==> config.mk <==
export PLATFORM = ihp-sg13g2
export DESIGN_NAME = motor_current_guard
export DESIGN_NICKNAME = d
export VERILOG_FILES = /design/src/rtl/motor_current_guard.sv
export SDC_FILE = /design/constraint.sdc
export NUM_CORES = 1
export LEC_CHECK = 0
export BUFFER_PORTS_ARGS = -buffer_cell sg13g2_buf_4
export CAP_MARGIN = 20
export CORE_ASPECT_RATIO = 1.75
export CORE_MARGIN = 20
export CORE_UTILIZATION = 60
export CTS_CLUSTER_SIZE = 5
export DETAILED_ROUTE_END_ITERATION = 8
export GPL_TIMING_DRIVEN = 0
export PLACE_DENSITY = 0.8
export SYNTH_ARGS = -nofsm -noshare
export SYNTH_HDL_FRONTEND = slang
export SYNTH_SLANG_ARGS = --single-unit
export TNS_END_PERCENT = 20
==> constraint.sdc <==
create_clock -name clock -period 1.51 [get_ports clock]
set_input_delay 0.151 -clock clock [delete_from_list [all_inputs] [get_ports clock]]
set_output_delay 0.151 -clock clock [all_outputs]
set_load 0.02 [all_outputs]
==> src/rtl/motor_current_guard.sv <==
// Motor overcurrent guard: per-channel confirm / trip / cooldown / lockout
// state machines fed by synchronized comparator inputs, with registered
// stop, lockout and indicator outputs.
module motor_current_guard #(
    parameter int NUM_CH         = 2,
    parameter int CONFIRM_CYCLES = 524256,
    parameter int RETRY_CYCLES   = 1048576,
    parameter int MAX_RETRIES    = 3,
    parameter int GLOBAL_STOP    = 1
) (
    input  logic              clock,
    input  logic              reset_n,
    input  logic [NUM_CH-1:0] sens,
    input  logic              end_reset,
    input  logic              auto_retry_en,
    output logic [NUM_CH-1:0] stop,
    output logic [NUM_CH-1:0] fault_ch,
    output logic [NUM_CH-1:0] locked,
    output logic              LED_reset
);

    // Counter is sized for the longer of the two timed phases; neither phase
    // ever counts past its own terminal value, so it never wraps.
    localparam int MAX_CYC = (CONFIRM_CYCLES > RETRY_CYCLES) ? CONFIRM_CYCLES : RETRY_CYCLES;
    localparam int CNT_W   = (MAX_CYC > 2) ? $clog2(MAX_CYC) : 1;

    localparam logic [CNT_W-1:0] CONF_LAST  = CNT_W'(CONFIRM_CYCLES - 1);
    localparam logic [CNT_W-1:0] RETRY_LAST = CNT_W'(RETRY_CYCLES - 1);
    localparam logic [CNT_W-1:0] CNT_ONE    = CNT_W'(1);
    localparam logic [3:0]       RETRY_MAX  = 4'(MAX_RETRIES);

    typedef enum logic [2:0] {
        ST_IDLE     = 3'd0,
        ST_CONFIRM  = 3'd1,
        ST_TRIPPED  = 3'd2,
        ST_COOLDOWN = 3'd3,
        ST_LOCKED   = 3'd4
    } state_t;

    logic [NUM_CH-1:0] sens_meta_r;
    logic [NUM_CH-1:0] sens_sync_r;   // synchronized comparator value (sens_s)
    logic [NUM_CH-1:0] raw_stop_s;
    logic [NUM_CH-1:0] lock_s;
    logic [NUM_CH-1:0] fault_s;
    logic [NUM_CH-1:0] stop_next_s;
    logic [NUM_CH-1:0] stop_r;
    logic [NUM_CH-1:0] locked_r;
    logic              led_r;

    // Two-flop synchronizer for the asynchronous comparator outputs.
    always_ff @(posedge clock or negedge reset_n) begin
        if (!reset_n) begin
            sens_meta_r <= '0;
            sens_sync_r <= '0;
        end else begin
            sens_meta_r <= sens;
            sens_sync_r <= sens_meta_r;
        end
    end

    for (genvar g = 0; g < NUM_CH; g++) begin : g_ch
        state_t           state_r;
        logic [CNT_W-1:0] cnt_r;
        logic [3:0]       retry_r;
        logic             fault_r;

        // Per-channel guard FSM; a confirmed trip sets the fault bit even when
        // the operator clear lands on the same cycle.
        always_ff @(posedge clock or negedge reset_n) begin
            if (!reset_n) begin
                state_r <= ST_IDLE;
                cnt_r   <= '0;
                retry_r <= 4'd0;
                fault_r <= 1'b0;
            end else begin
                if (end_reset) begin
                    retry_r <= 4'd0;
                    fault_r <= 1'b0;
                end
                case (state_r)
                    ST_IDLE: begin
                        if (sens_sync_r[g]) begin
                            state_r <= ST_CONFIRM;
                            cnt_r   <= '0;
                        end
                    end
                    ST_CONFIRM: begin
                        if (cnt_r == CONF_LAST) begin
                            if (sens_sync_r[g]) begin
                                state_r <= ST_TRIPPED;
                                fault_r <= 1'b1;
                            end else begin
                                state_r <= ST_IDLE;
                            end
                        end else begin
                            cnt_r <= cnt_r + CNT_ONE;
                        end
                    end
                    ST_TRIPPED: begin
                        if (end_reset) begin
                            state_r <= ST_IDLE;
                        end else if (auto_retry_en && (retry_r < RETRY_MAX)) begin
                            state_r <= ST_COOLDOWN;
                            cnt_r   <= '0;
                        end else if (retry_r == RETRY_MAX) begin
                            state_r <= ST_LOCKED;
                        end
                    end
                    ST_COOLDOWN: begin
                        if (end_reset) begin
                            state_r <= ST_IDLE;
                        end else if (cnt_r == RETRY_LAST) begin
                            state_r <= ST_IDLE;
                            if (retry_r < RETRY_MAX) begin
                                retry_r <= retry_r + 4'd1;
                            end
                        end else begin
                            cnt_r <= cnt_r + CNT_ONE;
                        end
                    end
                    ST_LOCKED: begin
                        if (end_reset) begin
                            state_r <= ST_IDLE;
                        end
                    end
                    default: begin
                        state_r <= ST_IDLE;
                        cnt_r   <= '0;
                    end
                endcase
            end
        end

        assign raw_stop_s[g] = (state_r == ST_TRIPPED) || (state_r == ST_COOLDOWN) ||
                               (state_r == ST_LOCKED);
        assign lock_s[g]     = (state_r == ST_LOCKED);
        assign fault_s[g]    = fault_r;
    end

    // Merge raw channel stops: all channels stop together or each stops alone.
    always_comb begin
        stop_next_s = raw_stop_s;
        if (GLOBAL_STOP != 0) begin
            stop_next_s = {NUM_CH{|raw_stop_s}};
        end else begin
            stop_next_s = raw_stop_s;
        end
    end

    // Output registers, one cycle behind the channel state.
    always_ff @(posedge clock or negedge reset_n) begin
        if (!reset_n) begin
            stop_r   <= '0;
            locked_r <= '0;
            led_r    <= 1'b0;
        end else begin
            stop_r   <= stop_next_s;
            locked_r <= lock_s;
            led_r    <= |raw_stop_s;
        end
    end

    assign stop      = stop_r;
    assign locked    = locked_r;
    assign LED_reset = led_r;
    assign fault_ch  = fault_s;

endmodule

==> results.txt, run 1 <==
The remaining global-route overflow was 0; the post-place instance area was 6720 um^2. The buffer and inverter count on the worst path works out to 4. The sequential standard cell area was 3100 um^2. Summed over its instances, the top area cell type makes up 48.6% of the synthesized netlist area.

The hold violation total from the final report was 0; the total clock sinks was 63. The kind of cell adding the most delay to the critical path is buffers and inverters. For the effective utilization at floorplan, the log shows 62.2%. The slew at the pin with the worst max-slew slack is 0.330 ns, and the average cell area after synthesis is 15.6 um^2. The clock network is responsible for 24.3% of the overall power.

The depth of the critical timing path with buffers and inverters included was 10. The worst setup path is captured at a flop. After floorplanning, the core was sized to cover 10,200 um^2. Worst setup path category: reg -> reg. The initial DRC count is 282. Traced cell by cell, the critical path runs through buf_1, buf_2, nand2b_1, nor2_1, a21o_1, nor2_1, buf_1, buf_2, nand3b_1, o21ai_1. The die width is 118 um. Leaving out fill and tap cells, the most frequent cells in the layout are sg13g2_dfrbpq_1, sg13g2_buf_1, sg13g2_nor2_1. Data on the critical path is required at its endpoint by 1.70 ns.

The final period demand of the worst path was 1.44 ns. Dividing the detail-routed wire length by the instance count gives 26.6 um. The tools report the post-synthesis sequential area ratio as 48.6%.

Internal power component: 3.83 mW. The biggest area contributor in the post-synthesis netlist is sg13g2_dfrbpq_1. Setup repair after global routing could not meet its margin everywhere. The worst hold path belongs to the class reg -> reg. The tools report the number of global-route vias before repair as 3,089.

The die boundary height came out at 176 um. By area the synthesized netlist is led by sg13g2_dfrbpq_1, sg13g2_nand4_1, sg13g2_nor2_1. For this run, the slowest stage of the critical path takes 0.17 ns. The net switching power figure was 1.34 mW; the area occupied by multi-input gates was 3100 um^2. After detailed routing, the wire length on Metal2 is 7520 um. Synthesis inferred 63 register bits.

In this run the tightest slew margin relative to its limit is 86.9%. The final weighted congestion in routability-driven placement came out at 0.463. The checks that failed: fanout limit. The worst setup timing slack at the placement stage is -0.454 ns. For the final setup violation count, the log shows 0. The maximum net fanout on the critical path came out at 8. The count of pins over their slew limit was 0. The area growth from synthesis to layout is 18.6%. The tools report the number of standard-cell rows in the floorplan as 35. In this run the remaining antenna-violating nets after routing total 0. The run finished, with violations left. The TritonCTS buffer count was 17; the net count reported at finish was 499. The number of ports placed on the die boundary was 13; the final clock period utilization by the worst path was 95.1%. Detailed placement ended at an HPWL of 9520 um.

The tool flagged a number of max-cap violations equal to 0. The iteration count of the initial detailed-routing pass was 5; the via density per instance was 7.05. In the synthesized netlist, the number of instances is 408. The clock reaches the later pin of the worst-skew pair after 0.33 ns. Entering global routing, the biggest net connects 17 pins.

The logs give 25.2% for the share of power burned in combinational logic and 1 for the Yosys warning count. Leaving out fill and tap cells, the most frequent cell in the layout is sg13g2_dfrbpq_1. The worst hold path stage count was 0.

TritonCTS built the clock tree. The run gives 414 as the net count of the mapped netlist. The combined area of all synthesized cells is 6360 um^2, and the utilization of the core after routing is 73.7%. The first global-routing pass estimated 20,300 um of wire. Of the total power, the share spent switching nets is 25.9%. The standard cell with the maximum stage delay on the critical path was sg13g2_dfrbpq_1. The final route contains 3,469 vias. For this floorplan the total number of well-tap instances is 0.

The number of max-fanout violations in the final report was 1. Across every metal layer, demand over resource in global routing totals 9.06%. After layout, the worst setup slack is 0.0741 ns.

The worst hold-check slack came out at 0.192 ns. The number of remaining DRC errors is 0, and the worst IR drop on VDD is 6.23 mV. For the initial antenna violation count, the log shows 0. For the final database, setup skew stands at 0.00362 ns. Synthesis instantiated 28 different standard cells from the library.

The aggregate routed wire length came out at 13,100 um. For this design the ratio of total power to cell area is 686 nW/um^2. After detailed routing, the Metal4 layer carries 1570 um of wire. The logs give 2 for the buffer levels on the longest clock path and 3970 um for the sum of Metal3 wire segment lengths after detailed routing. The run gives 1.63 ns as the data arrival time at the worst-slack endpoint. Summing all non-filler instances in the final layout gives an area of 7540 um^2.

STA classifies the critical path startpoint as a flop. The cell leakage power was 218 nW; the total number of H-tree levels was 4. The die covers 20,800 um^2. The count of antenna diodes in the layout is 0, and the highest clock rate is 696 MHz.

The count of cells along the worst register-to-register path is 10. The layout has 437 filler cells. The clock transition at the register clock pins on the worst setup and hold paths after CTS works out to 0.03 ns.

Of the cells placed in the final design, the portion with a size suffix greater than 1 is 15.4%. The sequential power share is 50.5%. The library cell used as clock root buffer was sg13g2_buf_4.

The count of input and output buffers was 12.
## timing repair
action / CTS / global route
hold buffers: 2 / 0
setup buffers: 17 / 11
pin swaps: 11 / 15
setup endpoints to repair: 46 / 47
cloned: 0 / 0
gates resized for setup: 15 / 31
hold endpoints to repair: 2 / 0
## final timing paths
path                               startpoint                end  slack, ns
setup / recovery           g_ch[0].state_r[2]  g_ch[0].cnt_r[12]       0.07
setup reg to reg           g_ch[0].state_r[2]  g_ch[0].cnt_r[12]       0.07
min in group asynchronous             reset_n   g_ch[0].cnt_r[9]       0.21
max in group asynchronous             reset_n   g_ch[1].cnt_r[3]       0.74
hold reg to reg                sens_meta_r[1]     sens_sync_r[1]       0.19
hold / removal                 sens_meta_r[1]     sens_sync_r[1]       0.19
## Yosys cell counts
master and count:
sg13g2_nor3_2 2, sg13g2_mux2_1 3, sg13g2_a21oi_1 23, sg13g2_dfrbpq_1 63, sg13g2_nor4_1 9, sg13g2_or4_1 1, sg13g2_inv_1 15, sg13g2_and4_1 4
sg13g2_xor2_1 10, sg13g2_nor2b_1 13, sg13g2_nand3b_1 10, sg13g2_nand4_1 30, sg13g2_and3_1 5, sg13g2_or3_1 2, sg13g2_nand3_1 15, sg13g2_buf_2 2
sg13g2_nand2_1 22, sg13g2_a221oi_1 2, sg13g2_nand2b_1 15, sg13g2_xnor2_1 3, sg13g2_o21ai_1 35, sg13g2_buf_1 20, sg13g2_a22oi_1 4, sg13g2_or2_1 9
sg13g2_and2_1 16, sg13g2_nor2_1 45, sg13g2_nor3_1 13, sg13g2_a21o_1 17
## worst reg2reg max path: stages, from the launching register on
cell	delay (ns)
sg13g2_dfrbpq_1	0.17
sg13g2_buf_1	0.08
sg13g2_buf_2	0.11
sg13g2_nand2b_1	0.12
sg13g2_nor2_1	0.12
sg13g2_a21o_1	0.16
sg13g2_nor2_1	0.06
sg13g2_buf_1	0.13
sg13g2_buf_2	0.14
sg13g2_nand3b_1	0.14
sg13g2_o21ai_1	0.07
## kinds of logic (layout without fill, tap and decap cells)
group                     Yosys count  in the layout  share of synthesized area (%)
and+or+nand+nor                   211            211                           30.9
AOI/OAI and AO/OA                  81             81                           12.8
DFF                                63             63                           48.6
buffers and inverters              37            121                           3.85
xor gates and xnor gates           13             13                           2.97
muxes                               3              3                          0.856
## through the flow
stage	power (mW)	cells	TNS (ns)
5_1_grt	5.39	492	-0.188
4_1_cts	5.07	483	0
3_5_place_dp	3.75	446	-10.44
2_1_floorplan	3.32	408	0
3_3_place_gp	3.63	420	-7.10
6_report	5.17	492	0
## sequential cells by signal, indices dropped and copies added, names as in the netlist
name	count
g_ch.retry_r	8
LED_reset	1
locked	2
sens_sync_r	2
g_ch.cnt_r	40
g_ch.state_r	6
g_ch.fault_r	2
sens_meta_r	2
## layer usage
| metal | share of wire (%) | track usage, % | vias to the layer above |
|---|---|---|---|
| Metal1 | - | - | 1659 |
| Metal3 | 30 | 9.94 | 228 |
| Metal2 | 57 | 28.0 | 1576 |
| Metal4 | 12 | 0.894 | 6 |
| Metal5 | 0.19 | 0 | - |
## power groups by stage
| stage | clock network, mW | registers [mW] | logic (mW) |
|---|---|---|---|
| 6_report | 1.25 | 2.61 | 1.30 |
| 5_1_grt | 1.34 | 2.63 | 1.43 |
| 3_3_place_gp | 0 | 2.61 | 1.02 |
| 3_5_place_dp | 0 | 2.62 | 1.13 |
| 4_1_cts | 1.27 | 2.59 | 1.20 |
| 2_1_floorplan | 0 | 2.59 | 0.733 |
## final cells by class
| type | instances | share of cell area (%) |
|---|---|---|
| buffer | 20 | 2.07 |
| clock buffer | 17 | 5.20 |
| clock inverter | 1 | 0.0722 |
| inverter | 15 | 1.08 |
| multi-input combinational | 308 | 41.1 |
| sequential | 63 | 41.2 |
| timing repair buffer | 68 | 9.34 |
(Power assumes the default switching activity.)
==> inputs of run 2 (changes only) <==
--- a/config.mk
+++ b/config.mk
@@ -7,7 +7,6 @@
 export LEC_CHECK = 0
 export BUFFER_PORTS_ARGS = -buffer_cell sg13g2_buf_4
 export CAP_MARGIN = 20
-export CORE_ASPECT_RATIO = 1.75
 export CORE_MARGIN = 20
 export CORE_UTILIZATION = 60
 export CTS_CLUSTER_SIZE = 5
==> run 2 against run 1 <==
  * The run ends with fanout limit, setup timing unresolved
  * Global-route usage is 0.81 points lower
  * Sequential power hardly changed
  * Core utilization rose by 2.6 points
  * Routed wire length decreased by 7.2%
  * Count of clock-buffer cells in the layout unchanged
  * Critical path depth is 1 lower
==> results.txt, run 2 (synthesis gave the netlist of run 1 again) <==
For the data arrival time at the worst-slack endpoint, the log shows 1.71 ns. The checks that failed: fanout limit, setup timing. Combinational logic is responsible for 25.2% of the overall power. The tool flagged a number of max-cap violations equal to 0. The top cell types in the final layout, fill and taps aside, are sg13g2_buf_1, sg13g2_dfrbpq_1, sg13g2_nor2_1.

Based on the critical path, the design can be clocked at up to 662 MHz. For the sequential standard cell area, the log shows 3100 um^2. The clock passes through at most 2 buffers.

The critical path data required time was 1.71 ns. The number of placed instances with taps included came out at 447. Once the floorplan was initialized, standard cells occupied 63.0% of the core. The tools report the latest clock arrival within the worst-skew pair as 0.33 ns. The tools report the initial antenna violation count as 0. For this design, the slowest cell found on the critical path is sg13g2_dfrbpq_1.

The path class of the tightest hold or removal check is in -> async. The iteration count of the initial detailed-routing pass came out at 4. The post-place instance area is 6730 um^2, and the layout overhead on the synthesized area is 21.1%.

STA classifies the critical path endpoint as a flop. The die covers 20,400 um^2. The run gives -0.000664 ns as the least setup slack across all paths after layout. The final clock period utilization by the worst path is 100%. Across the placement rows, the number of tap cells is 0.

The largest registers in the layout are g_ch.cnt_r: 40 flops, g_ch.retry_r: 8 flops, g_ch.state_r: 6 flops. The register with the most flip-flops in the layout has 40 of them. For the worst hold-check slack, the log shows 0.147 ns. The logs give 0 for the count of pins over their slew limit and 8.26% for the global-route usage over all layers. The tools report the number of standard-cell rows in the floorplan as 26.

VDD sags by at most 9.47 mV. The tools report the remaining number of nets flagged by the antenna check after routing as 0. The startpoint of the lowest-slack register-to-register path is g_ch[0].cnt_r[13]. After legalization and detailed placement, the total HPWL measured 8400 um. Number of global-route vias before repair: 3,256.

Summed over all layers, the global routing overflow is 0. After routing, the total negative slack on setup checks comes to -0.000664 ns. Critical path startpoint: g_ch[0].cnt_r[13].

For this run, the share of the core covered by cells in the final layout is 76.3%. The first global-routing pass estimated 19,300 um of wire. The total number of H-tree levels was 4. The via density per instance is 6.62, and the number of remaining DRC errors is 0. The wire length per cell after detailed routing is 24.0 um. Broken down by cell family, the worst path's largest delay share belongs to simple AND/OR/NAND/NOR gates. The logs give 86.3% for the headroom to the max-slew limit and 17 for the largest net degree at the start of global routing.

In the final layout, the multi-input gates occupy 3130 um^2. The floorplan step set the die width to 143 um. The die boundary height came out at 143 um.

The sequential power share is 50.5%, and the cell area after layout is 7700 um^2. Pin placement for this block handled 13 I/O pins. The filler cell count was 417. In this design, the critical path's most frequently occurring cell is sg13g2_buf_1. Clock skew on the completed layout was measured at 0.00462 ns. TritonCTS built the clock tree. The critical path goes through nand4_1, nor2_2, buf_1, nand4_1, buf_1, buf_1, a22oi_1, nand3_1, a21oi_1.

STA classifies the critical path startpoint as a flop. Together, buffers and inverters on the worst path number 3. Setup repair after global routing could not meet its margin everywhere.

The count of antenna diodes in the layout was 0. The region available for standard cell placement spans 10,100 um^2. The analysis attributes to cell leakage a power of 203 nW. The hold violation total from the final report was 0; the highest cell delay on the worst timing path was 0.23 ns. The clock transition at the register clock pins on the worst setup and hold paths after CTS was 0.03 ns; the net switching power figure was 1.30 mW.

During placement, the flow inserted port buffers numbering 12. In this run switching power makes up 25.3% of total power. The most frequent standard cell in the layout excluding fill and tap cells is sg13g2_buf_1. For this run, the number of standard cells in the final layout without fillers is 507. The tree is rooted in a sg13g2_buf_4. Total power density per cell area: 670 nW/um^2. The initial DRC count came out at 296. The run finished, with violations left. Of all nets on the critical path, the largest fanout is 6. The final weighted congestion in routability-driven placement is 0.467. At the end of the flow, the number of nets in the layout was 514. The number of max-fanout violations in the final report was 1; the total design power was 5.16 mW.

CTS saw 63 sinks. In this run, the clock network consumes 24.3% of the power. For the worst setup timing slack at the placement stage, the log shows -0.316 ns.

The TritonCTS buffer count is 17, and the aggregate routed wire length is 12,100 um. The worst setup path category was reg -> reg. The internal power component is 3.85 mW, and the slew at the pin with the worst max-slew slack is 0.343 ns. Total number of vias: 3,357.

Ranked by flip-flop count, first place goes to g_ch.cnt_r. The final period demand of the worst path came out at 1.51 ns. The final setup violation count is 1, and the fraction of layout cells with a size suffix above 1 is 15.6%.
[run 2: worst paths after layout]
path	cells after the start	endpoint	slack, ns
max in group asynchronous	5	g_ch[1].state_r[2]	0.59
hold reg to reg	0	sens_sync_r[0]	0.20
setup reg to reg	9	g_ch[0].state_r[2]	-0.0007
hold / removal	2	g_ch[1].cnt_r[15]	0.15
setup / recovery	9	g_ch[0].state_r[2]	-0.0007
min in group clock	4	g_ch[0].state_r[2]	0.15
[run 2: cell type report]
class                   count  area share [%]
clock inverters             1          0.0707
inverters                  15            1.06
repair buffers             82            10.6
clock buffers              17            5.09
plain buffers              21            2.31
multi-input cells         308            40.6
flip-flops and latches     63            40.2
[run 2: worst reg2reg max path: stages, from the launching register on]
cell and delay [ns]:
sg13g2_dfrbpq_1 0.23, sg13g2_nand4_1 0.16, sg13g2_nor2_2 0.16, sg13g2_buf_1 0.12, sg13g2_nand4_1 0.15, sg13g2_buf_1 0.11
sg13g2_buf_1 0.10, sg13g2_a22oi_1 0.14, sg13g2_nand3_1 0.11, sg13g2_a21oi_1 0.10
[run 2: power groups by stage]
stage,Combinational (mW),Sequential [mW],Clock (mW)
4_1_cts,1.14,2.59,1.28
3_3_place_gp,0.994,2.60,0
3_5_place_dp,1.09,2.61,0
6_report,1.30,2.60,1.25
2_1_floorplan,0.733,2.59,0
5_1_grt,1.42,2.62,1.34
[run 2: repair_timing]
action                                  4_1_cts  5_1_grt
endpoints found under the setup margin       40       44
resized for setup                            14       33
endpoints found under the hold margin         2        0
pin swaps                                    11       16
setup buffers                                19       22
hold buffers                                  2        0
[run 2: metal layers]
| metal | part of all wire, % | routed length (um) | global-route usage (%) |
|---|---|---|---|
| Metal2 | 49 | 5950 | 20.4 |
| Metal3 | 44 | 5390 | 13.4 |
| Metal4 | 6.5 | 787 | 0 |
| Metal5 | 0.099 | 12 | 0 |
